[config.mk]
export PLATFORM = asap7
export DESIGN_NAME = regfile_ctrl
export DESIGN_NICKNAME = d
export VERILOG_FILES = /design/src/rtl/regfile_pkg.sv /design/src/rtl/wb_rr_arbiter.sv /design/src/rtl/regfile_ctrl.sv
export SDC_FILE = /design/constraint.sdc
export NUM_CORES = 1
export LEC_CHECK = 0
export ABC_AREA = 1
export BUFFER_PORTS_ARGS = -buffer_cell BUFx3_ASAP7_75t_R
export CAP_MARGIN = 20
export CORE_MARGIN = 1
export CORE_UTILIZATION = 48
export CORNER = BC
export DETAILED_ROUTE_END_ITERATION = 8
export GPL_TIMING_DRIVEN = 0
export PLACE_DENSITY = 0.77
export SLEW_MARGIN = 10
export SYNTH_ARGS = -nofsm -noshare
export SYNTH_HDL_FRONTEND = slang
export SYNTH_SLANG_ARGS = --single-unit
[constraint.sdc]
# times in ps, capacitances in fF
create_clock -name clk -period 210 [get_ports clk]
set_input_delay 31.5 -clock clk [delete_from_list [all_inputs] [get_ports clk]]
set_output_delay 31.5 -clock clk [all_outputs]
set_load 1 [all_outputs]
[src/rtl/regfile_pkg.sv]
// Shared sizes, types and helpers for the register-file access controller.
package regfile_pkg;

  localparam int NUM_REGS = 32;
  localparam int AW       = 5;
  localparam int DW       = 32;

  typedef logic [AW-1:0]       reg_addr_t;
  typedef logic [NUM_REGS-1:0] reg_vec_t;

  // Decode a register address into a single-bit-set enable vector.
  function automatic reg_vec_t onehot(input reg_addr_t addr);
    reg_vec_t v;
    v       = '0;
    v[addr] = 1'b1;
    return v;
  endfunction

endpackage

[src/rtl/wb_rr_arbiter.sv]
// Two-way round-robin arbiter for the single register-file write port.
// The pointer only advances when both sides compete, so a lone requester
// never steals the other side's turn.
module wb_rr_arbiter (
  input  logic       clk,
  input  logic       reset,
  input  logic [1:0] req,
  output logic [1:0] grant
);

  logic ptr;  // 0: side 0 wins the next conflict, 1: side 1 wins

  // Grant the lone requester, or the pointer side when both request.
  always_comb begin
    grant = req;
    if (&req) begin
      grant = ptr ? 2'b10 : 2'b01;
    end
  end

  // Hand priority to the other side after each conflict.
  always_ff @(posedge clk or negedge reset) begin
    if (!reset) begin
      ptr <= 1'b0;
    end else if (&req) begin
      ptr <= ~ptr;
    end
  end

endmodule

[src/rtl/regfile_ctrl.sv]
// Register-file access controller: operand read-enable decode, busy-bit
// scoreboard with RAW/WAW issue stall, and arbitration of the write port
// between the ALU (wb0) and memory (wb1) writeback paths.
module regfile_ctrl
  import regfile_pkg::*;
(
  input  logic                clk,
  input  logic                reset,
  input  logic                issue_valid,
  output logic                issue_ready,
  input  logic [AW-1:0]       issue_rs1,
  input  logic [AW-1:0]       issue_rs2,
  input  logic [AW-1:0]       issue_rd,
  input  logic                issue_rd_we,
  output logic [NUM_REGS-1:0] read_en_a_all,
  output logic [NUM_REGS-1:0] read_en_b_all,
  output logic                operand_valid,
  input  logic                wb0_valid,
  input  logic                wb1_valid,
  output logic                wb0_ready,
  output logic                wb1_ready,
  input  logic [AW-1:0]       wb0_rd,
  input  logic [AW-1:0]       wb1_rd,
  input  logic [DW-1:0]       wb0_data,
  input  logic [DW-1:0]       wb1_data,
  output logic [NUM_REGS-1:0] write_en_all,
  output logic [DW-1:0]       bus_c,
  input  logic                flush,
  output logic [NUM_REGS-1:0] busy
);

  logic [1:0] wb_req;
  logic [1:0] wb_grant;
  logic       wb_any;
  reg_addr_t  g_rd;
  logic [DW-1:0] g_data;
  logic       accept;
  reg_vec_t   set_vec;
  reg_vec_t   clr_vec;

  assign wb_req = {wb1_valid, wb0_valid};

  wb_rr_arbiter u_arb (
    .clk   (clk),
    .reset (reset),
    .req   (wb_req),
    .grant (wb_grant)
  );

  assign wb0_ready = wb_grant[0];
  assign wb1_ready = wb_grant[1];
  assign wb_any    = |wb_grant;

  // Steer the granted writeback onto the write port; r0 is never enabled.
  always_comb begin
    g_rd         = wb_grant[1] ? wb1_rd   : wb0_rd;
    g_data       = wb_grant[1] ? wb1_data : wb0_data;
    write_en_all = '0;
    bus_c        = '0;
    if (wb_any) begin
      bus_c = g_data;
      if (g_rd != '0) begin
        write_en_all = onehot(g_rd);
      end
    end
  end

  // Stall only on registered busy bits; a writeback clearing a register
  // this cycle is not forwarded, the issue simply waits one more cycle.
  assign issue_ready = !busy[issue_rs1] && !busy[issue_rs2] &&
                       !(issue_rd_we && busy[issue_rd]);
  assign accept      = issue_valid && issue_ready;

  // Scoreboard set/clear requests for this cycle.
  always_comb begin
    set_vec = '0;
    clr_vec = '0;
    if (accept && issue_rd_we && (issue_rd != '0)) begin
      set_vec = onehot(issue_rd);
    end
    if (wb_any && (g_rd != '0)) begin
      clr_vec = onehot(g_rd);
    end
  end

  // Busy bits: flush wins over everything, otherwise clear then set.
  always_ff @(posedge clk or negedge reset) begin
    if (!reset) begin
      busy <= '0;
    end else if (flush) begin
      busy <= '0;
    end else begin
      busy <= (busy & ~clr_vec) | set_vec;
    end
  end

  // One-cycle operand read enables following each accepted issue.
  always_ff @(posedge clk or negedge reset) begin
    if (!reset) begin
      read_en_a_all <= '0;
      read_en_b_all <= '0;
      operand_valid <= 1'b0;
    end else if (accept) begin
      read_en_a_all <= onehot(issue_rs1);
      read_en_b_all <= onehot(issue_rs2);
      operand_valid <= 1'b1;
    end else begin
      read_en_a_all <= '0;
      read_en_b_all <= '0;
      operand_valid <= 1'b0;
    end
  end

endmodule

==> results of run 1 <==
## stage by stage
stage | area (µm²) | power, mW
finish | 151 | 1.57
global route | 151 | 1.61
CTS | 150 | 1.55
detailed placement | 134 | 1.01
global placement | 134 | 1.00
floorplan | 109 | 0.796
## worst min path at each step
| stage | endpoint | slack [ps] | cells past startpoint |
|---|---|---|---|
| 2_1_floorplan | busy[0]$_DFF_PN0_ | 15 | 0 |
| 3_3_place_gp | busy[31]$_DFF_PN0_ | 45 | 2 |
| 3_5_place_dp | busy[31]$_DFF_PN0_ | 45 | 2 |
| 4_1_cts | busy[31]$_DFF_PN0_ | 0.5 | 3 |
| 5_1_grt | busy[31]$_DFF_PN0_ | 0.4 | 3 |
| 6_report | read_en_a_all[22]$_DFF_PN0_ | 0.2 | 2 |
## cell type report
class,instances,share of cell area
flip-flops and latches,98,0.246
multi-input cells,510,0.387
inverters,141,0.0446
tie cells,99,0.0286
plain buffers,47,0.0477
well taps,106,0.0204
clock inverters,6,0.00733
clock buffers,10,0.00723
repair buffers,340,0.211
## state kept, by name (all words and copies together), names as in the netlist
name	count
busy	32
read_en_b_all	32
read_en_a_all	32
u_arb.ptr	1
operand_valid	1
## power groups by stage
stage / Clock, mW / Combinational, mW / Sequential [mW]
2_1_floorplan: 0 / 0.374 / 0.422
3_3_place_gp: 0 / 0.580 / 0.423
3_5_place_dp: 0 / 0.585 / 0.423
4_1_cts: 0.424 / 0.717 / 0.407
5_1_grt: 0.443 / 0.762 / 0.408
6_report: 0.425 / 0.738 / 0.407
## cell usage in the layout, fill, tap and decap left out
cell type	netlist	routed
AO21x2	0	5
BUFx16f	0	1
INVx5	0	4
OAI21x1	71	71
AND2x2	11	9
TIEHIx1	1	98
BUFx6f	7	31
AO22x1	32	32
OA21x2	5	5
NOR3x2	1	1
BUFx4f	4	3
INVx4	0	5
CKINVDCx6p67	0	2
DFFASRHQNx1	98	98
INVx2	3	13
BUFx3	5	318
NAND2x2	0	18
BUFx8	0	1
BUFx4	0	9
OR3x1	16	16
TIELOx1	1	1
INVx3	3	2
XOR2x2	1	1
INVx8	0	1
INVx1	135	120
NOR2x2	0	12
NAND3x2	0	31
AOI21x1	64	64
BUFx2	30	15
AND2x4	0	2
BUFx12f	3	19
NAND2x1	53	35
NOR2x1	124	112
AND3x1	96	96
## routing by layer
| layer | share of wire | routed length (µm) | track usage | vias to the layer above |
|---|---|---|---|---|
| M6 | 0.0010 | 3 | 0 | 0 |
| M4 | 0.14 | 421 | 0.0599 | 160 |
| M5 | 0.054 | 157 | 0.0366 | 5 |
| M1 | - | - | - | 3326 |
| M7 | 0 | 0 | 0 | - |
| M3 | 0.49 | 1430 | 0.268 | 703 |
| M2 | 0.31 | 912 | 0.267 | 4602 |
## cell families (layout without fill, tap and decap cells)
kind of cell | after synthesis | after routing | share of synthesized area
buffers and inverters | 190 | 544 | 0.111
other | 2 | 99 | 0.000866
DFF | 98 | 98 | 0.368
AOI/OAI and AO/OA | 177 | 177 | 0.207
xor gates and xnor gates | 1 | 1 | 0.00159
and+or+nand+nor | 332 | 332 | 0.312
## critical path: stages (launching register included)
cell         delay (ps)
DFFASRHQNx1          47
AO21x2               24
BUFx3                18
OA21x2               19
INVx1                 6
OA21x2               21
NAND2x2              12
BUFx6f               17
NOR2x1                9
BUFx3                13
## repair_timing
item,4_1_cts,5_1_grt
setup buffers,62,9
cloned,15,0
hold buffers,2,0
pin swaps,34,18
resized for setup,106,18
hold endpoints to repair,26,0
endpoints found under the setup margin,161,162
==> flow_metrics.tcl, run 1 <==
set metrics [dict create \
    core_um2 207 \
    multi_input_area_um2 58.6 \
    grt.overflow.total 0 \
    dp_slack_ps -47.5 \
    cts.clk_slew.worst_paths_ps 25 \
    power.internal_uw 896 \
    critPathLaunchType "flip-flop" \
    synth.largest_area_cell "DFFASRHQNx1" \
    die_x_um 16.5 \
    drive_above_1_share 0.406 \
    rsz0062_at_grt "true" \
    ff2ff_path_depth 13 \
    port_buffers 253 \
    ys_warn_count 1 \
    critPathArrivalTime_ps 240 \
    swShare 0.430 \
    synth_common_cells "135 x INVx1, 124 x NOR2x1, 98 x DFFASRHQNx1" \
    dp_hpwl_um 2240 \
    num_antenna_cells 0 \
    p_switching_uw 675 \
    timing.rr.start "busy[0]$_DFF_PN0_" \
    leakagePower_nw 90.6 \
    numCtsBuffers 9 \
    seq_area_um2 37.1 \
    initial_core_util 0.488 \
    vias 8796 \
    cts_max_level 3 \
    layout_setup_ws_ps -61.0 \
    groute.usage.overall 0.129 \
    synth.most_common_cell "INVx1" \
    grt_max_degree 55 \
    layoutNonFillerInstCount 1357 \
    first_pass_iters 3 \
    synth-seq-cells 98 \
    critPathMaxFanout 5 \
    wl_per_cell_um 2.15 \
    synthTopCellsByArea "DFFASRHQNx1 37%, NOR2x1 11%, AND3x1 8.3%" \
    yosysTopAreaCellShare 0.368 \
    async_flop_share 1.00 \
    clock.fmax_mhz 3690 \
    cts.sinks 98 \
    combPwrFrac 0.470 \
    synth_area_um2 101 \
    holdWs_ps 0.226 \
    gp_congestion 0.587 \
    power_density_nw_per_um2 10400 \
    cts_tree "built" \
    status "finished with violations" \
    wl_um 2920 \
    drv_cap 0 \
    period_needed_ps 271 \
    fin_crit_sh 1.29 \
    dieArea_um2 272 \
    row_count 53 \
    r2r_slack_ps -45 \
    cts_root_buf "BUFx4" \
    fin_skew_ps 5.31 \
    fillCellCount 1103 \
    avgViaCountPerCell 6.48 \
    netlist_instances 800 \
    final_nets 1342 \
    cp-end-kind "primary output" \
    area_delta_synth_final_pct 49.7 \
    ir_drop_mv 3.66 \
    seq_area_frac_synth 0.368 \
    fin_util 0.730 \
    hold_viol 0 \
    dpl.cell_count 1257 \
    crit_required_ps 179 \
    clock_latency_ps 51 \
    regToRegEndpoint "busy[24]$_DFF_PN0_" \
    pwr-share-clk 0.271 \
    setup_viol 161 \
    seqPwrFrac 0.259 \
    slew_headroom 0.631 \
    yosys.cell_types.count 24 \
    worst_pin_slew_ps 118 \
    crit_end "write_en_all[2]" \
    setup-tns-final_ps -5835 \
    cp-startpoint "u_arb.ptr$_DFFE_PN0P_" \
    synthFlopType "DFFASRHQNx1" \
    detail-route-antenna-nets 0 \
    io_pins 260 \
    die_h_um 16.5 \
    grt_pass1_vias 8397 \
    violations "negative setup slack" \
    ctsLongestPathBuffers 2 \
    min_path_type "primary input to asynchronous set/reset pin" \
    drc_errors 0 \
    syn_area_per_cell_um2 0.126 \
    critical_path_class "flip-flop to primary output" \
    grt_pass1_wl_um 4400 \
    slew_viol_final 0 \
    drt_iter0_drc 186 \
]
Power figures use the tool's default switching activity.
==> run 2, diff against run 1 <==
TNS_END_PERCENT = 5   (was default)
==> run 2 against run 1 <==
  * The run ends with negative hold slack, negative setup slack unresolved
  * Global-route usage decreased by 0.65 points
  * Critical path depth unchanged
  * Clock power increased by 5.9%
  * Highest routed layer is now M5
==> flow_metrics.tcl, run 2 (synthesized netlist as in run 1, its figures left out) <==
set metrics [dict create \
    status "finished with violations" \
    violations "negative hold slack, negative setup slack" \
    design_area_um2 139 \
    m2_length_um 925 \
    cp-startpoint "u_arb.ptr$_DFFE_PN0P_" \
    clock_latency_ps 52 \
    setup_viol 161 \
    num_antenna_cells 0 \
    layout_setup_ws_ps -60.4 \
    die_h_um 16.5 \
    crit_required_ps 179 \
    holdWs_ps -0.678 \
    cts.clk_slew.worst_paths_ps 25 \
    hold_viol 1 \
    slowest_delay_ps 47 \
    drive_above_1_share 0.354 \
    grt_max_degree 53 \
    grt_pass1_vias 7925 \
    cts.sinks 98 \
    drt_iter0_drc 145 \
    numCtsBuffers 9 \
    multi_input_area_um2 53.7 \
    slew_headroom 0.615 \
    cp-end-kind "primary output" \
    worst_pin_slew_ps 123 \
    groute.usage.overall 0.123 \
    min_path_type "primary input to asynchronous set/reset pin" \
    critPathArrivalTime_ps 239 \
    cts_max_level 3 \
    area_delta_synth_final_pct 37.9 \
    detail-route-antenna-nets 0 \
    rsz0062_at_grt "true" \
    fillCellCount 1161 \
    grt_pass1_wl_um 4200 \
    top_regs "busy: 32 flops, read_en_a_all: 32 flops, read_en_b_all: 32 flops" \
    power_density_nw_per_um2 10800 \
    path_cells "AO21x2 > BUFx6f > OA21x2 > INVx1 > OA21x2 > NAND2x2 > BUFx6f > NOR2x1 > BUFx3" \
    dieArea_um2 272 \
    drv_cap 0 \
    timing.rr.start "busy[7]$_DFF_PN0_" \
    r2r_slack_ps -47 \
    vias 8527 \
    port_buffers 253 \
    layoutNonFillerInstCount 1303 \
    seq_area_um2 37.1 \
    wl_um 2770 \
    gp_congestion 0.579 \
    critPathMaxFanout 5 \
    leakagePower_nw 77.4 \
    io_pins 260 \
    dpl.cell_count 1257 \
    final_cell_mix "285 x BUFx3, 122 x NOR2x1, 104 x INVx1, 98 x DFFASRHQNx1, 98 x TIEHIx1" \
    initial_core_util 0.488 \
    route.m4.wl_um 399 \
    placed_area_um2 132 \
    grt.overflow.total 0 \
    final_nets 1288 \
    regToRegEndpoint "busy[15]$_DFF_PN0_" \
    dp_hpwl_um 2210 \
    die_x_um 16.5 \
    crit_end "write_en_all[6]" \
    fin_crit_sh 1.29 \
    period_needed_ps 270 \
    drc_errors 0 \
    row_count 53 \
    dp_slack_ps -47.9 \
    layout_commonest_cell "BUFx3" \
    avgViaCountPerCell 6.54 \
    critPathLaunchType "flip-flop" \
    first_pass_iters 3 \
    critical_path_class "flip-flop to primary output" \
    fin_skew_ps 4.76 \
    core_um2 207 \
    slowest_stage "DFFASRHQNx1" \
    m3_wirelength_um 1290 \
    setup-tns-final_ps -5001 \
    cts_tree "built" \
    wl_per_cell_um 2.13 \
    ff2ff_path_depth 12 \
    slew_viol_final 0 \
    cts_root_buf "BUFx4" \
    clock.fmax_mhz 3700 \
    ir_drop_mv 5.55 \
    ctsLongestPathBuffers 2 \
]
==> run 2: changes by cell type in the layout (fill, tap and decap cells not counted), moves of 11 or more <==
cell	delta
INVx1	-16
BUFx6f	-17
NAND3x1	+30
BUFx12f	-11
BUFx3	-33
INVx2	+17
NAND3x2	-30
==> run 2: worst min path at each step <==
| stage | to | depth (start not counted) |
|---|---|---|
| 2_1_floorplan | busy[0]$_DFF_PN0_ | 0 |
| 3_3_place_gp | busy[31]$_DFF_PN0_ | 2 |
| 3_5_place_dp | busy[31]$_DFF_PN0_ | 2 |
| 4_1_cts | busy[0]$_DFF_PN0_ | 3 |
| 5_1_grt | read_en_a_all[4]$_DFF_PN0_ | 2 |
| 6_report | read_en_a_all[4]$_DFF_PN0_ | 2 |
==> run 2: worst max-delay path, delay by kind of cell (launching register included) <==
family                 cells  cell delay, ps
AO/OA/AOI/OAI              3              64
buffers and inverters      4              54
flip-flops                 1              47
AND/OR/NAND/NOR            2              20
==> run 2: routing by layer <==
metal | share of wire | up-vias | GRT usage
M7 | 0 | - | 0
M6 | 0 | 0 | 0
M5 | 0.057 | 0 | 0.0365
M4 | 0.14 | 156 | 0.0550
M3 | 0.46 | 670 | 0.239
M2 | 0.33 | 4454 | 0.274
M1 | - | 3247 | -
==> run 2: stage by stage <==
stage | total power, mW | utilization
final | 1.51 | 0.672
after global routing | 1.56 | 0.672
after CTS | 1.50 | 0.669
after detailed placement | 0.999 | 0.640
after global placement | 0.995 | 0.638
after floorplan | 0.786 | -
==> run 2: cell type report <==
| cell class | count | share of cell area |
|---|---|---|
| plain buffers | 49 | 0.0453 |
| clock buffers | 10 | 0.00827 |
| clock inverters | 6 | 0.0113 |
| inverters | 141 | 0.0491 |
| multi-input cells | 510 | 0.386 |
| flip-flops and latches | 98 | 0.267 |
| well taps | 106 | 0.0222 |
| tie cells | 99 | 0.0311 |
| repair buffers | 284 | 0.180 |
==> run 2: report_power, final <==
part | switching (mW) | leakage (nW) | total (mW) | internal [mW]
combinational | 0.358 | 66.1 | 0.650 | 0.292
clock | 0.283 | 1.52 | 0.450 | 0.167
sequential | 0.00656 | 9.81 | 0.408 | 0.402
total | 0.648 | 77.4 | 1.51 | 0.860
==> run 2: timing repair <==
item	in CTS	in global routing
resized for setup	54	7
setup buffers	21	2
hold buffers	3	2
setup endpoints to repair	161	162
cloned	2	0
endpoints found under the hold margin	24	2
pin swaps	27	14
==> run 3, diff against run 2 <==
RECOVER_POWER = 25   (was default)
==> run 3 against run 2 <==
  * The flow finishes with violations (negative setup slack)
  * Sequential power hardly changed
  * Clock-buffer cell count stayed put
  * First-iteration DRC count is 2.1% lower
  * Die area stayed put
  * Largest power group unchanged
==> flow_metrics.tcl, run 3 (synthesized netlist as in run 1, its figures left out) <==
set metrics [dict create \
    final_cell_mix "284 x BUFx3, 122 x NOR2x1, 104 x INVx1, 98 x DFFASRHQNx1, 98 x TIEHIx1" \
    clock.fmax_mhz 3700 \
    status "finished with violations" \
    slew_headroom 0.440 \
    avgViaCountPerCell 6.56 \
    power_mw 1.51 \
    ctsLongestPathBuffers 2 \
    fin_skew_ps 4.73 \
    numCtsBuffers 9 \
    cp-end-kind "primary output" \
    power_density_nw_per_um2 10800 \
    dp_slack_ps -47.9 \
    regToRegEndpoint "busy[12]$_DFF_PN0_" \
    row_count 53 \
    die_x_um 16.5 \
    cts_root_buf "BUFx4" \
    first_pass_iters 3 \
    setup_viol 161 \
    io_pins 260 \
    critical_path_class "flip-flop to primary output" \
    area_delta_synth_final_pct 37.6 \
    min_path_type "primary input to flip-flop" \
    initial_core_util 0.488 \
    slew_viol_final 0 \
    layout_setup_ws_ps -60.6 \
    die_h_um 16.5 \
    grt_pass1_wl_um 4200 \
    grt_pass1_vias 7925 \
    ir_drop_mv 5.54 \
    dpl.cell_count 1257 \
    final_nets 1288 \
    wl_per_cell_um 2.12 \
    r2r_slack_ps -44 \
    critPathArrivalTime_ps 239 \
    core_um2 207 \
    crit_required_ps 179 \
    timing.rr.start "busy[6]$_DFF_PN0_" \
    drive_above_1_share 0.354 \
    grt_max_degree 53 \
    critPathLaunchType "flip-flop" \
    cts_max_level 3 \
    cts_tree "built" \
    gp_congestion 0.579 \
    fillCellCount 1163 \
    leakagePower_nw 77.1 \
    clock_latency_ps 52 \
    cts.sinks 98 \
    dieArea_um2 272 \
    vias 8548 \
    hold_viol 0 \
    detail-route-antenna-nets 0 \
    cts.clk_slew.worst_paths_ps 24 \
    groute.usage.overall 0.123 \
    drc_errors 0 \
    layout_commonest_cell "BUFx3" \
    drt_iter0_drc 142 \
    ff2ff_path_depth 12 \
    critPathMaxFanout 5 \
    fin_util 0.671 \
    worst_pin_slew_ps 179 \
    period_needed_ps 271 \
    cp-startpoint "u_arb.ptr$_DFFE_PN0P_" \
    num_antenna_cells 0 \
    grt.overflow.total 0 \
    dp_hpwl_um 2210 \
    violations "negative setup slack" \
    wl_um 2770 \
    top_regs "busy: 32 flops, read_en_a_all: 32 flops, read_en_b_all: 32 flops" \
    crit_end "write_en_all[6]" \
    drv_cap 0 \
    port_buffers 253 \
    rsz0062_at_grt "true" \
    layoutNonFillerInstCount 1303 \
    fin_crit_sh 1.29 \
]
[run 3: layout make-up]
class	count	area, µm²	area share
Buffer	49	6.31	0.0454
Clock buffer	10	1.15	0.00829
Clock inverter	6	1.57	0.0113
Inverter	141	6.84	0.0492
Multi-Input combinational cell	510	53.7	0.386
Sequential cell	98	37.1	0.267
Tap cell	106	3.09	0.0222
Tie cell	99	4.33	0.0312
Timing Repair Buffer	284	24.9	0.179
[run 3: report_power, final]
| group | leakage [nW] | switching (mW) | internal (mW) |
|---|---|---|---|
| registers | 9.81 | 0.00659 | 0.402 |
| logic | 65.8 | 0.358 | 0.289 |
| clock network | 1.52 | 0.283 | 0.167 |
[run 3: worst max-delay path: stages, from the launching register on]
cell	delay [ps]
DFFASRHQNx1	47
AO21x2	25
BUFx6f	16
OA21x2	18
INVx1	6
OA21x2	21
NAND2x2	11
BUFx6f	18
NOR2x1	8
BUFx3	13
[run 3: through the flow]
stage / TNS [ps] / hold slack (ps) / area (µm²)
after floorplan: -323 / 14.6 / 107
after global placement: -4282 / 44.7 / 132
after detailed placement: -4373 / 45.1 / 132
after CTS: -4518 / 0.313 / 139
after global routing: -6111 / 1.06 / 139
final: -4878 / 3.69 / 139
[run 3: worst min path at each step]
stage,from,endpoint,depth (start not counted),slack [ps]
6_report,wb0_valid,u_arb.ptr$_DFFE_PN0P_,3,4
5_1_grt,wb0_valid,u_arb.ptr$_DFFE_PN0P_,3,1
4_1_cts,flush,busy[0]$_DFF_PN0_,3,0.3
3_5_place_dp,flush,busy[31]$_DFF_PN0_,2,45
3_3_place_gp,flush,busy[31]$_DFF_PN0_,2,45
2_1_floorplan,reset,busy[0]$_DFF_PN0_,0,15
[run 3: repair_timing]
| action | CTS | global route |
|---|---|---|
| setup endpoints to repair | 161 | 162 |
| pin swaps | 27 | 14 |
| hold endpoints to repair | 24 | 2 |
| setup buffers | 21 | 2 |
| hold buffers | 3 | 2 |
| gates cloned | 2 | 0 |
| resized for setup | 54 | 7 |
[run 3: metal layers]
| metal | track usage | wire length (µm) | share of wire |
|---|---|---|---|
| M5 | 0.0365 | 160 | 0.058 |
| M2 | 0.274 | 914 | 0.33 |
| M3 | 0.239 | 1280 | 0.46 |
| M7 | 0 | 0 | 0 |
| M6 | 0 | 0 | 0 |
| M4 | 0.0550 | 410 | 0.15 |
